File: src/rtl/mips_pkg.sv
// Shared types for the multicycle MIPS datapath: memory-unit FSM states and
// memory operation kinds.
package mips_pkg;

  typedef enum logic [1:0] {
    IDLE = 2'd0,
    BUSY = 2'd1,
    DONE = 2'd2
  } mem_state_e;

  typedef enum logic [1:0] {
    FETCH = 2'd0,
    READ  = 2'd1,
    WRITE = 2'd2
  } mem_op_e;

  // Resolve simultaneous strobes: a store wins over a fetch, a fetch over a load.
  function automatic mem_op_e pick_op(input logic memwrite, input logic irwrite);
    if (memwrite)     return WRITE;
    else if (irwrite) return FETCH;
    else              return READ;
  endfunction

endpackage

File: src/rtl/mem_unit_flopenr.sv
// Enable register with synchronous active-high reset; holds the instruction
// and memory data registers of mem_unit.
module flopenr #(
  parameter int WIDTH = 32
) (
  input  logic             clk,
  input  logic             reset,
  input  logic             en,
  input  logic [WIDTH-1:0] d,
  output logic [WIDTH-1:0] q
);

  logic [WIDTH-1:0] q_d;
  logic [WIDTH-1:0] q_q;

  always_comb begin
    q_d = q_q;
    if (en) q_d = d;
  end

  always_ff @(posedge clk) begin
    if (reset) q_q <= '0;
    else       q_q <= q_d;
  end

  assign q = q_q;

endmodule

File: src/rtl/mem_unit.sv
// Memory access unit: turns decoder strobes into one bus transaction and
// stalls the decoder until it completes. MEM_UNIT_ALIGN_CHECK_EN enables misalignment trapping.
module mem_unit
  import mips_pkg::*;
#(
  parameter int ADDR_W = 32,
  parameter int DATA_W = 32
) (
  input  logic              clk,
  input  logic              reset,
  input  logic              IorD,
  input  logic              IRwrite,
  input  logic              memwrite,
  input  logic              memread,
  input  logic [ADDR_W-1:0] pc,
  input  logic [ADDR_W-1:0] aluout,
  input  logic [DATA_W-1:0] writedata,
  output logic [DATA_W-1:0] instr,
  output logic [DATA_W-1:0] data,
  output logic              stall,
  output logic              bus_req,
  output logic              bus_we,
  output logic [ADDR_W-1:0] bus_addr,
  output logic [DATA_W-1:0] bus_wdata,
  input  logic              bus_ready,
  input  logic [DATA_W-1:0] bus_rdata,
  output logic              misalign
);

  mem_state_e        state_d, state_q;
  mem_op_e           op_d, op_q;
  logic [ADDR_W-1:0] addr_d, addr_q;
  logic [DATA_W-1:0] wdata_d, wdata_q;

  logic              req;
  logic              misal;
  logic              busy;
  logic              instr_en;
  logic              data_en;
  logic [ADDR_W-1:0] sel_addr;

  assign req      = IRwrite | memread | memwrite;
  assign sel_addr = IorD ? aluout : pc;
  assign busy     = (state_q == BUSY);

`ifdef MEM_UNIT_ALIGN_CHECK_EN
  assign misal = (sel_addr[1:0] != 2'b00);
`else
  assign misal = 1'b0;
`endif

  always_comb begin
    state_d  = state_q;
    op_d     = op_q;
    addr_d   = addr_q;
    wdata_d  = wdata_q;
    instr_en = 1'b0;
    data_en  = 1'b0;
    case (state_q)
      IDLE: begin
        if (req) begin
          addr_d  = sel_addr;
          op_d    = pick_op(memwrite, IRwrite);
          wdata_d = writedata;
          // A misaligned access never reaches the bus; DONE carries the error pulse.
          state_d = misal ? DONE : BUSY;
        end
      end
      BUSY: begin
        if (bus_ready) begin
          state_d  = DONE;
          instr_en = (op_q == FETCH);
          data_en  = (op_q == READ);
        end
      end
      DONE:    state_d = IDLE;
      default: state_d = IDLE;
    endcase
  end

  always_ff @(posedge clk) begin
    if (reset) begin
      state_q <= IDLE;
      op_q    <= FETCH;
      addr_q  <= '0;
      wdata_q <= '0;
    end else begin
      state_q <= state_d;
      op_q    <= op_d;
      addr_q  <= addr_d;
      wdata_q <= wdata_d;
    end
  end

`ifdef MEM_UNIT_ALIGN_CHECK_EN
  logic misalign_d, misalign_q;

  always_comb begin
    misalign_d = (state_q == IDLE) && req && misal;
  end

  always_ff @(posedge clk) begin
    if (reset) misalign_q <= 1'b0;
    else       misalign_q <= misalign_d;
  end

  assign misalign = misalign_q;
`else
  assign misalign = 1'b0;
`endif

  // Bus outputs are forced to zero everywhere except BUSY.
  assign bus_req   = busy;
  assign bus_we    = busy && (op_q == WRITE);
  assign bus_addr  = busy ? addr_q  : '0;
  assign bus_wdata = busy ? wdata_q : '0;

  assign stall = !reset && (((state_q == IDLE) && req) || busy);

  flopenr #(.WIDTH(DATA_W)) u_instr_reg (
    .clk   (clk),
    .reset (reset),
    .en    (instr_en),
    .d     (bus_rdata),
    .q     (instr)
  );

  flopenr #(.WIDTH(DATA_W)) u_data_reg (
    .clk   (clk),
    .reset (reset),
    .en    (data_en),
    .d     (bus_rdata),
    .q     (data)
  );

endmodule

File: config.mk
export PLATFORM = ihp-sg13g2
export DESIGN_NAME = mem_unit
export DESIGN_NICKNAME = d
export VERILOG_FILES = /design/src/rtl/mips_pkg.sv /design/src/rtl/mem_unit_flopenr.sv /design/src/rtl/mem_unit.sv
export SDC_FILE = /design/constraint.sdc
export NUM_CORES = 1
export LEC_CHECK = 0
export ABC_AREA = 1
export BUFFER_PORTS_ARGS = -buffer_cell sg13g2_buf_2
export CAP_MARGIN = 20
export CORE_MARGIN = 20
export CORE_UTILIZATION = 40
export DETAILED_ROUTE_END_ITERATION = 10
export PLACE_DENSITY = 0.63
export SLEW_MARGIN = 20
export SYNTH_ARGS = -nofsm -noshare
export SYNTH_HDL_FRONTEND = slang
export SYNTH_HIERARCHICAL = 1
export SYNTH_SLANG_ARGS = --single-unit
File: constraint.sdc
create_clock -name clk -period 3.4 [get_ports clk]
set_input_delay 0.51 -clock clk [delete_from_list [all_inputs] [get_ports clk]]
set_output_delay 0.51 -clock clk [all_outputs]
set_load 0.02 [all_outputs]
==> results.tsv, run 1 <==
metric	value	unit
status	finished, violations left	
failed_checks	fanout limit	
postCtsSetupBuffers	0	
cp_slowest_stage_delay	0.20	ns
min_path_type	reg2reg	
startpoint_type	register	
crit_cells	10	
final_cells	1556	
post_cts_resized	0	
cts_tree	done	
post_drt_via_cell_ratio	4.476	
route.vias.total	6964	
dp_cells	1503	
wl_per_cell	20.74	µm
metal2Wirelength	17.85	mm
area_delta_synth_final	28.95	%
reg2reg_depth	11	
grt_overflow	0	
cpMaxStageDelayCell	buf_1	
hpwl	26.72	mm
synth-main-ff-cell	dfrbpq_1	
powerDensity	257.5	nW/µm²
synth_area_leaders	dfrbpq_1, nand2_1, inv_1	
dr_wl_metal4	332	µm
dieArea	53540	µm²
end_kind	output pin	
ys_seq_area_frac	0.4413	
gp_congestion	0.5893	
utilization	0.5340	
cts.clk_slew.worst_paths	0.02	ns
root_buffer	buf_8	
n_antenna_cell	0	
drt_pass1_iterations	4	
tap_cells	0	
timing.fmax	0.4381	GHz
setup_slack	1.117	ns
grt_antenna_before_repair	0	
critical_path_class	reg2out	
grt_pass1_vias	7451	
track_usage	0.08031	
tightest_slew	0.3407	ns
grt_max_degree	17	
pre_cts_ws	1.451	ns
start_util	0.4141	
tns	0	ns
drive_above_1_share	0.2866	
core_area	35380	µm²
setup_viol	0	
critPathBufInv	8	
fin_crit	2.283	ns
ys_top_cells_by_count	nand2_1, inv_1, dfrbpq_1	
wl_metal3	14.08	mm
drc	0	
clock_sinks	132	
dieWidth	231.4	µm
cts_buffer_depth	3	
yosysMostFrequentCell	nand2_1	
die_height	231.4	µm
worstHoldPathCells	2	
max_slew_margin	0.8641	
drv_fanout	1	
netlist_instances	1089	
drt_iter0_drc	184	
cts-htree-levels	5	
wl	32.27	mm
maxUsedRoutingLayer	Metal4	
timing.final.crit_share	0.6714	
crit_path_cell_trace	inv_1 -> nor2_2 -> inv_2 -> buf_1 -> buf_1 -> buf_1 -> buf_1 -> buf_1 -> nor2b_1 -> buf_2	
grt_setup_unrepaired	false	
clock_latency	0.37	ns
num_io_pins	267	
path_delay_family	buffers and inverters	
nNetsFinal	1689	
synth.largest_area_cell	dfrbpq_1	
cts_hold_buffers	0	
timing.hold.ws	0.3022	ns
p_leak	1.127	µW
cts_buffers	49	
avgSynthCellArea	13.46	µm²
required	2.89	ns
cp_data_arrival_time	1.77	ns
drv_cap	0	
antenna_left	0	
synth_cell_type_count	24	
synth_top_area_share	0.4413	
syn_area	14650	µm²
grt_pass1_wl	49.64	mm
slew_violations	0	
port_buffers	265	
yosysWarnings	5	
crit_fanout	8	
ir_worst_vdd	5.029	mV
critPathMostFrequentCell	buf_1	
fin_skew	0.005723	ns
fp-row-count	49	
ys_ff_latch	132	
hold_viol	0	
[state kept, by name, indices dropped and copies added, names as in the netlist]
signal	flops
u_data_reg/q	32
op_q	2
wdata_q	32
addr_q	32
u_instr_reg/q	32
state_q	2
[final cells by class]
cell class                 instances  area, µm²
fill                            2174      16490
multi-input combinational        658       5608
sequential                       132       6467
tie                              133      965.3
inverter                         235       1344
clock buffer                      49       1504
timing repair buffer             345       2985
clock inverter                     4      21.77
[layout by cell type (no fill, tap or decap), drive strengths merged]
| cell type | instances |
|---|---|
| nor2 | 131 |
| a21oi | 37 |
| buf | 394 |
| nand2 | 325 |
| and3 | 1 |
| tiehi | 132 |
| nand3 | 32 |
| nor4 | 2 |
| nor2b | 128 |
| nor3 | 1 |
| inv | 239 |
| dfrbpq | 132 |
| tielo | 1 |
| o21ai | 1 |
[per-stage QoR]
stage / instance area [µm²] / total power [µW]
floorplan: 15590 / 2759
finish: 18900 / 4866
global route: 18900 / 5057
CTS: 18900 / 4905
detailed placement: 17370 / 2910
global placement: 17370 / 2901
[kinds of logic (layout without fill, tap and decap cells)]
| kind of cell | after synthesis | after routing | synth area share |
|---|---|---|---|
| AO/OA/AOI/OAI | 38 | 38 | 0.02390 |
| buffers and inverters | 295 | 633 | 0.1740 |
| other | 4 | 133 | 0.001981 |
| AND/OR/NAND/NOR | 620 | 620 | 0.3588 |
| flip-flops | 132 | 132 | 0.4413 |
[final timing paths]
kind,startpoint,end,slack [ns]
setup reg to reg,state_q[0],u_instr_reg/q[3],1.74
setup / recovery,state_q[0],bus_wdata[29],1.12
hold reg to reg,wdata_q[14],wdata_q[14],0.30
hold / removal,wdata_q[14],wdata_q[14],0.30
[routing by layer]
| layer | vias to the layer above | GRT usage |
|---|---|---|
| Metal1 | 4002 | - |
| Metal2 | 2891 | 0.2012 |
| Metal3 | 71 | 0.1278 |
| Metal4 | 0 | 0 |
| Metal5 | - | 0 |
[report_power, final]
group,switching (µW),internal (µW)
registers,33.0,2260
logic,328,266
clock network,581,1400
total,943,3920
[worst min-delay path: cells and delay by family (launching register included)]
kind             cells  cell delay, ns
DFF                  1            0.17
and+or+nand+nor      2            0.10
(Power assumes the default switching activity.)
==> inputs of run 2 (changes only) <==
--- a/config.mk
+++ b/config.mk
@@ -5,13 +5,13 @@
 export SDC_FILE = /design/constraint.sdc
 export NUM_CORES = 1
 export LEC_CHECK = 0
-export ABC_AREA = 1
+export ABC_AREA = 0
 export BUFFER_PORTS_ARGS = -buffer_cell sg13g2_buf_2
 export CAP_MARGIN = 20
 export CORE_MARGIN = 20
 export CORE_UTILIZATION = 40
 export DETAILED_ROUTE_END_ITERATION = 10
-export PLACE_DENSITY = 0.63
+export PLACE_DENSITY = 0.64
 export SLEW_MARGIN = 20
 export SYNTH_ARGS = -nofsm -noshare
 export SYNTH_HDL_FRONTEND = slang
==> constraint.sdc (replaced) <==
create_clock -name clk -period 2.2 [get_ports clk]
set_input_delay 0.33 -clock clk [delete_from_list [all_inputs] [get_ports clk]]
set_output_delay 0.33 -clock clk [all_outputs]
set_load 0.02 [all_outputs]
==> run 2 against run 1 <==
Effect of this change:
- the flow still finishes with violations (fanout limit)
- routed wire length is 4.2% lower
- final cell count is 24% lower
- non-clock buffer count increased by 23
- synthesized area fell by 9.3%
- clock power is 54% higher
- setup slack got worse by 0.81 ns
- total power grew 49%
- first-iteration DRC count fell by 2.7%
- die area shrank 7.7%
- largest power group unchanged
==> results.tsv, run 2 <==
metric	value	unit	change
min_path_type	in2reg		
drt_pass1_iterations	4		unchanged
post_cts_resized	0		unchanged
dieWidth	222.3	µm	-3.9%
r2r_end	u_data_reg/q[25]		
r2r_start	state_q[0]		
required	1.87	ns	-1.02 ns
startpoint_type	register		
cts.clk_slew.worst_paths	0.03	ns	about the same
ys_top_cells_by_count	dfrbpq_1, a21oi_2, nand2_1		
fin_crit	1.895	ns	
clock_latency	0.37	ns	about the same
die_height	222.3	µm	-3.9%
max_slew_margin	0.8105		-0.05363
slew_violations	0		unchanged
dp_cells	1135		-24%
wl_metal3	13.74	mm	-2.5%
tightest_slew	0.4751	ns	+0.1345 ns
synth.largest_area_cell	dfrbpq_1		
timing.final.crit_share	0.8614		
cts_hold_buffers	0		unchanged
syn_area	13290	µm²	-9.3%
grt_setup_unrepaired	false		
grt_pass1_wl	45.96	mm	-7.4%
synth_top_area_share	0.4867		+0.04538
critical_path_class	reg2out		
track_usage	0.08235		+0.002040
failed_checks	fanout limit		
wl_per_cell	26.02	µm	+25%
yosysMostFrequentCell	dfrbpq_1		
dr_wl_metal4	636	µm	+92%
powerDensity	414.0	nW/µm²	+61%
netlist_instances	711		-35%
core_area	32320	µm²	-8.7%
postCtsSetupBuffers	0		unchanged
grt_antenna_before_repair	0		unchanged
cts_buffer_depth	3		unchanged
hpwl	25.20	mm	-5.7%
status	finished, violations left		
start_util	0.4111		-0.003007
grt_overflow	0		unchanged
timing.hold.ws	0.1402	ns	-0.1620 ns
yosysWarnings	5		unchanged
critical_path.startpoint	state_q[0]		
grt_pass1_vias	6576		-12%
drv_cap	0		unchanged
tns	0	ns	unchanged
ys_ff_latch	132		unchanged
fillers	1867		-14%
drt_iter0_drc	179		-2.7%
hold_viol	0		unchanged
reg2reg_depth	7		-4
clock_sinks	132		unchanged
rrSetupSlack	0.61	ns	-1.13 ns
n_antenna_cell	0		unchanged
cts_tree	done		
area_delta_synth_final	31.61	%	
root_buffer	buf_8		
cts_buffers	49		unchanged
p_leak	1.037	µW	-8.0%
cp_slowest_stage_delay	0.23	ns	+0.03 ns
wl	30.92	mm	-4.2%
drv_fanout	1		unchanged
drive_above_1_share	0.3603		+0.07364
antenna_left	0		unchanged
cts-htree-levels	5		unchanged
nNetsFinal	1321		-22%
utilization	0.5411		+0.007069
tap_cells	0		unchanged
crit_fanout	8		unchanged
cpMaxStageDelayCell	nor2b_1		
ir_worst_vdd	10.85	mV	+120%
drc	0		unchanged
route.vias.total	6023		-14%
synth_area_leaders	dfrbpq_1, a21oi_2, nand2b_1		
post_drt_via_cell_ratio	5.070		+13%
final_cells	1188		-24%
critPathMostFrequentCell	buf_1		
grt_max_degree	17		unchanged
synth_cell_type_count	26		+8.3%
end_kind	output pin		
port_buffers	265		unchanged
fin_skew	0.003961	ns	-0.001762 ns
num_io_pins	267		unchanged
crit_path_end	bus_wdata[20]		
ys_seq_area_frac	0.4867		+0.04538
dieArea	49400	µm²	-7.7%
crit_path_cell_trace	nor2b_1 -> buf_1 -> buf_1 -> buf_1 -> and2_1 -> buf_2		
gp_congestion	0.5529		-6.2%
synth-main-ff-cell	dfrbpq_1		
avgSynthCellArea	18.69	µm²	+39%
metal2Wirelength	16.54	mm	-7.3%
final_cell_mix	buf_2, dfrbpq_1, tiehi		
final_common_cell	buf_2		
setup_viol	0		unchanged
timing.fmax	0.5277	GHz	
fp-row-count	47		-4.1%
cp_data_arrival_time	1.57	ns	-0.20 ns
[run 2: cell types whose count changed in the layout (fill, tap and decap cells not counted), sizes merged, moves of 66 or more]
cell | previous run | this run
nor2 | 131 | 3
a21oi | 37 | 131
inv | 239 | 5
nand2 | 325 | 68
nor3 | 1 | 67
nor2b | 128 | 1
[run 2: area by class of cell]
class / count / area [µm²] / area share
clock buffer: 49 / 1504 / 0.08601
inverter: 1 / 5.443 / 0.0003113
sequential: 132 / 6467 / 0.3698
multi-input combinational: 501 / 5313 / 0.3038
tie: 133 / 965.3 / 0.05520
timing repair buffer: 368 / 3211 / 0.1836
clock inverter: 4 / 21.77 / 0.001245
[run 2: power breakdown]
part	switching, µW	internal (µW)
clock	891	2160
combinational	400	299
sequential	51.8	3440
total	1340	5900
[run 2: kinds of logic after synthesis]
family	share of synthesized area
and+or+nand+nor	0.2140
AOI/OAI and AO/OA	0.1422
DFF	0.4867
buffers and inverters	0.1113
muxes	0.04370
other	0.002185
[run 2: how the worst min path moves through the flow]
stage	from	cells after the start	end	slack, ns
after floorplan	addr_q[10]	2	addr_q[10]	0.27
after global placement	addr_q[16]	2	addr_q[16]	0.28
after detailed placement	addr_q[16]	2	addr_q[16]	0.28
after CTS	writedata[9]	3	wdata_q[9]	0.12
after global routing	writedata[1]	3	wdata_q[1]	0.11
final	writedata[9]	3	wdata_q[9]	0.14
[run 2: critical path: cells and delay by family (launching register included)]
kind / cells / cell delay, ns
buffers and inverters: 4 / 0.67
flip-flops: 1 / 0.19
AND/OR/NAND/NOR: 2 / 0.35
[run 2: per-layer routing]
layer,GRT usage,vias up,part of all wire
Metal5,0,-,0
Metal3,0.1327,54,0.44
Metal4,0.001707,0,0.021
Metal1,-,3331,-
Metal2,0.2025,2638,0.54
[run 2: per-stage QoR]
step / worst slack, ns / instance area (µm²) / total power [µW]
CTS: 0.2667 / 17490 / 7293
global route: 0.1444 / 17490 / 7490
global placement: 0.6389 / 15960 / 4212
floorplan: 0.9767 / 14220 / 4034
detailed placement: 0.6037 / 15960 / 4221
finish: 0.3050 / 17490 / 7240
==> inputs of run 3 (changes only) <==
--- a/config.mk
+++ b/config.mk
@@ -6,12 +6,13 @@
 export NUM_CORES = 1
 export LEC_CHECK = 0
 export ABC_AREA = 0
-export BUFFER_PORTS_ARGS = -buffer_cell sg13g2_buf_2
 export CAP_MARGIN = 20
 export CORE_MARGIN = 20
 export CORE_UTILIZATION = 40
 export DETAILED_ROUTE_END_ITERATION = 10
-export PLACE_DENSITY = 0.64
+export DONT_BUFFER_PORTS = 1
+export HOLD_SLACK_MARGIN = 0.12
+export PLACE_DENSITY = 0.55
 export SLEW_MARGIN = 20
 export SYNTH_ARGS = -nofsm -noshare
 export SYNTH_HDL_FRONTEND = slang
==> run 3 against run 2 <==
Effect of this change:
- sequential share of layout area grew 3.5 points
- total power shrank 1.4%
- core utilization decreased by 4.7 points
- global-route usage fell by 0.34 points
- routed wire length decreased by 3.7%
- sequential power hardly changed
- flip-flop and latch count is the same
- critical path type unchanged
- clock power hardly changed
- setup slack got worse by 0.027 ns
- via count down 9.8%
- the flow still finishes with violations (fanout limit)
- design area down 8.6%
==> results.tsv, run 3 (synthesis gave the netlist of run 2 again) <==
metric	value	unit	change
hold_viol	0		unchanged
tightest_slew	0.4244	ns	-0.05073 ns
setup_viol	0		unchanged
tap_cells	0		unchanged
fin_crit	1.922	ns	+0.02731 ns
hpwl	22.93	mm	-9.0%
grt_setup_unrepaired	false		
wl	29.77	mm	-3.7%
n_antenna_cell	0		unchanged
port_buffers	0		-100%
clock_latency	0.36	ns	about the same
core_area	32320	µm²	unchanged
powerDensity	446.7	nW/µm²	+7.9%
drt_pass1_iterations	4		unchanged
cp_slowest_stage_delay	0.19	ns	-0.04 ns
drv_cap	0		unchanged
utilization	0.4945		-0.04654
slew_violations	0		unchanged
drive_above_1_share	0.1624		-0.1979
worstHoldPathCells	1		-2
startpoint_type	register		
gp_congestion	0.5695		+3.0%
setup_slack	0.2777	ns	-0.02731 ns
antenna_left	0		unchanged
area_delta_synth_final	20.29	%	
timing.final.crit_share	0.8738		+0.01241
timing.fmax	0.5202	GHz	-1.4%
fin_skew	0.005710	ns	+0.001749 ns
grt_pass1_wl	43.98	mm	-4.3%
clock_sinks	132		unchanged
grt_pass1_vias	5817		-12%
reg2reg_depth	7		unchanged
start_util	0.4111		unchanged
cpMaxStageDelayCell	dfrbpq_1		
drt_iter0_drc	167		-6.7%
nNetsFinal	1100		-17%
root_buffer	buf_8		
drc	0		unchanged
die_height	222.3	µm	unchanged
end_kind	output pin		
dr_wl_metal4	391	µm	-39%
crit_fanout	8		unchanged
track_usage	0.07893		-0.003426
critical_path_class	reg2out		
status	finished, violations left		
dieArea	49400	µm²	unchanged
wl_per_cell	30.78	µm	+18%
final_cell_mix	dfrbpq_1, tiehi, a21oi_2		
cts-htree-levels	5		unchanged
failed_checks	fanout limit		
p_leak	1.132	µW	+9.1%
metal2Wirelength	16.09	mm	-2.7%
dieWidth	222.3	µm	unchanged
fillers	1823		-2.4%
min_path_type	in2reg		
drv_fanout	1		unchanged
grt_antenna_before_repair	0		unchanged
cts_tree	done		
postCtsSetupBuffers	0		unchanged
critPathMostFrequentCell	buf_1		
cts_buffer_depth	3		unchanged
ir_worst_vdd	4.437	mV	-59%
post_drt_via_cell_ratio	5.618		+11%
required	1.87	ns	about the same
pre_cts_ws	0.6472	ns	+0.04352 ns
cp_data_arrival_time	1.59	ns	+0.02 ns
cts_buffers	49		unchanged
grt_max_degree	120		+103
cts.clk_slew.worst_paths	0.03	ns	about the same
num_io_pins	267		unchanged
grt_overflow	0		unchanged
crit_path_cell_trace	nor2b_1 -> buf_1 -> buf_1 -> buf_1 -> buf_1 -> and2_1		
tns	0	ns	unchanged
route.vias.total	5433		-9.8%
fp-row-count	47		unchanged
max_slew_margin	0.8307		+0.02023
wl_metal3	13.29	mm	-3.3%
-- run 3: cell types whose count changed in the layout (fill, tap and decap cells not counted), sizes merged --
cell	change
buf	-290
dlygate4sd3	+69
-- run 3: worst paths after layout --
check	slack (ns)	from	to
setup / recovery	0.28	state_q[0]	bus_addr[10]
hold / removal	0.05	reset	u_instr_reg/q[25]
hold reg to reg	0.29	addr_q[24]	addr_q[24]
setup reg to reg	0.71	state_q[0]	u_data_reg/q[23]
-- run 3: area by class of cell --
| type | count | area (µm²) | area share |
|---|---|---|---|
| Sequential cell | 132 | 6467 | 0.4046 |
| Multi-Input combinational cell | 501 | 5313 | 0.3324 |
| Timing Repair Buffer | 147 | 1707 | 0.1068 |
| Clock buffer | 49 | 1504 | 0.09411 |
| Tie cell | 133 | 965.3 | 0.06039 |
| Clock inverter | 4 | 21.77 | 0.001362 |
| Inverter | 1 | 5.443 | 0.0003406 |
-- run 3: metal layers --
layer | track usage | share of wire
Metal2 | 0.1957 | 0.54
Metal4 | 0.001707 | 0.013
Metal3 | 0.1258 | 0.45
Metal5 | 0 | 0
-- run 3: metrics by stage --
stage / total power, µW / std cells / area, µm² / hold WS [ns]
floorplan: 4034 / 840 / 14220 / 0.2691
global placement: 4016 / 843 / 13320 / 0.2791
detailed placement: 4031 / 843 / 13320 / 0.2851
CTS: 7183 / 965 / 15970 / 0.1224
global route: 7376 / 967 / 15980 / 0.1312
finish: 7139 / 967 / 15980 / 0.04861
-- run 3: timing repair --
action / in CTS / in global routing
resized for setup: 0 / 0
endpoints found under the hold margin: 100 / 0
hold buffers: 69 / 0
-- run 3: critical path, delay by kind of cell (launching register included) --
| family | cells | cell delay (ns) |
|---|---|---|
| and+or+nand+nor | 2 | 0.32 |
| buffers and inverters | 4 | 0.71 |
| DFF | 1 | 0.19 |
-- run 3: power breakdown --
group / total (µW) / switching [µW] / internal, µW
clock: 3040 / 885 / 2160
combinational: 575 / 323 / 252
sequential: 3520 / 81.3 / 3440
total: 7140 / 1290 / 5850
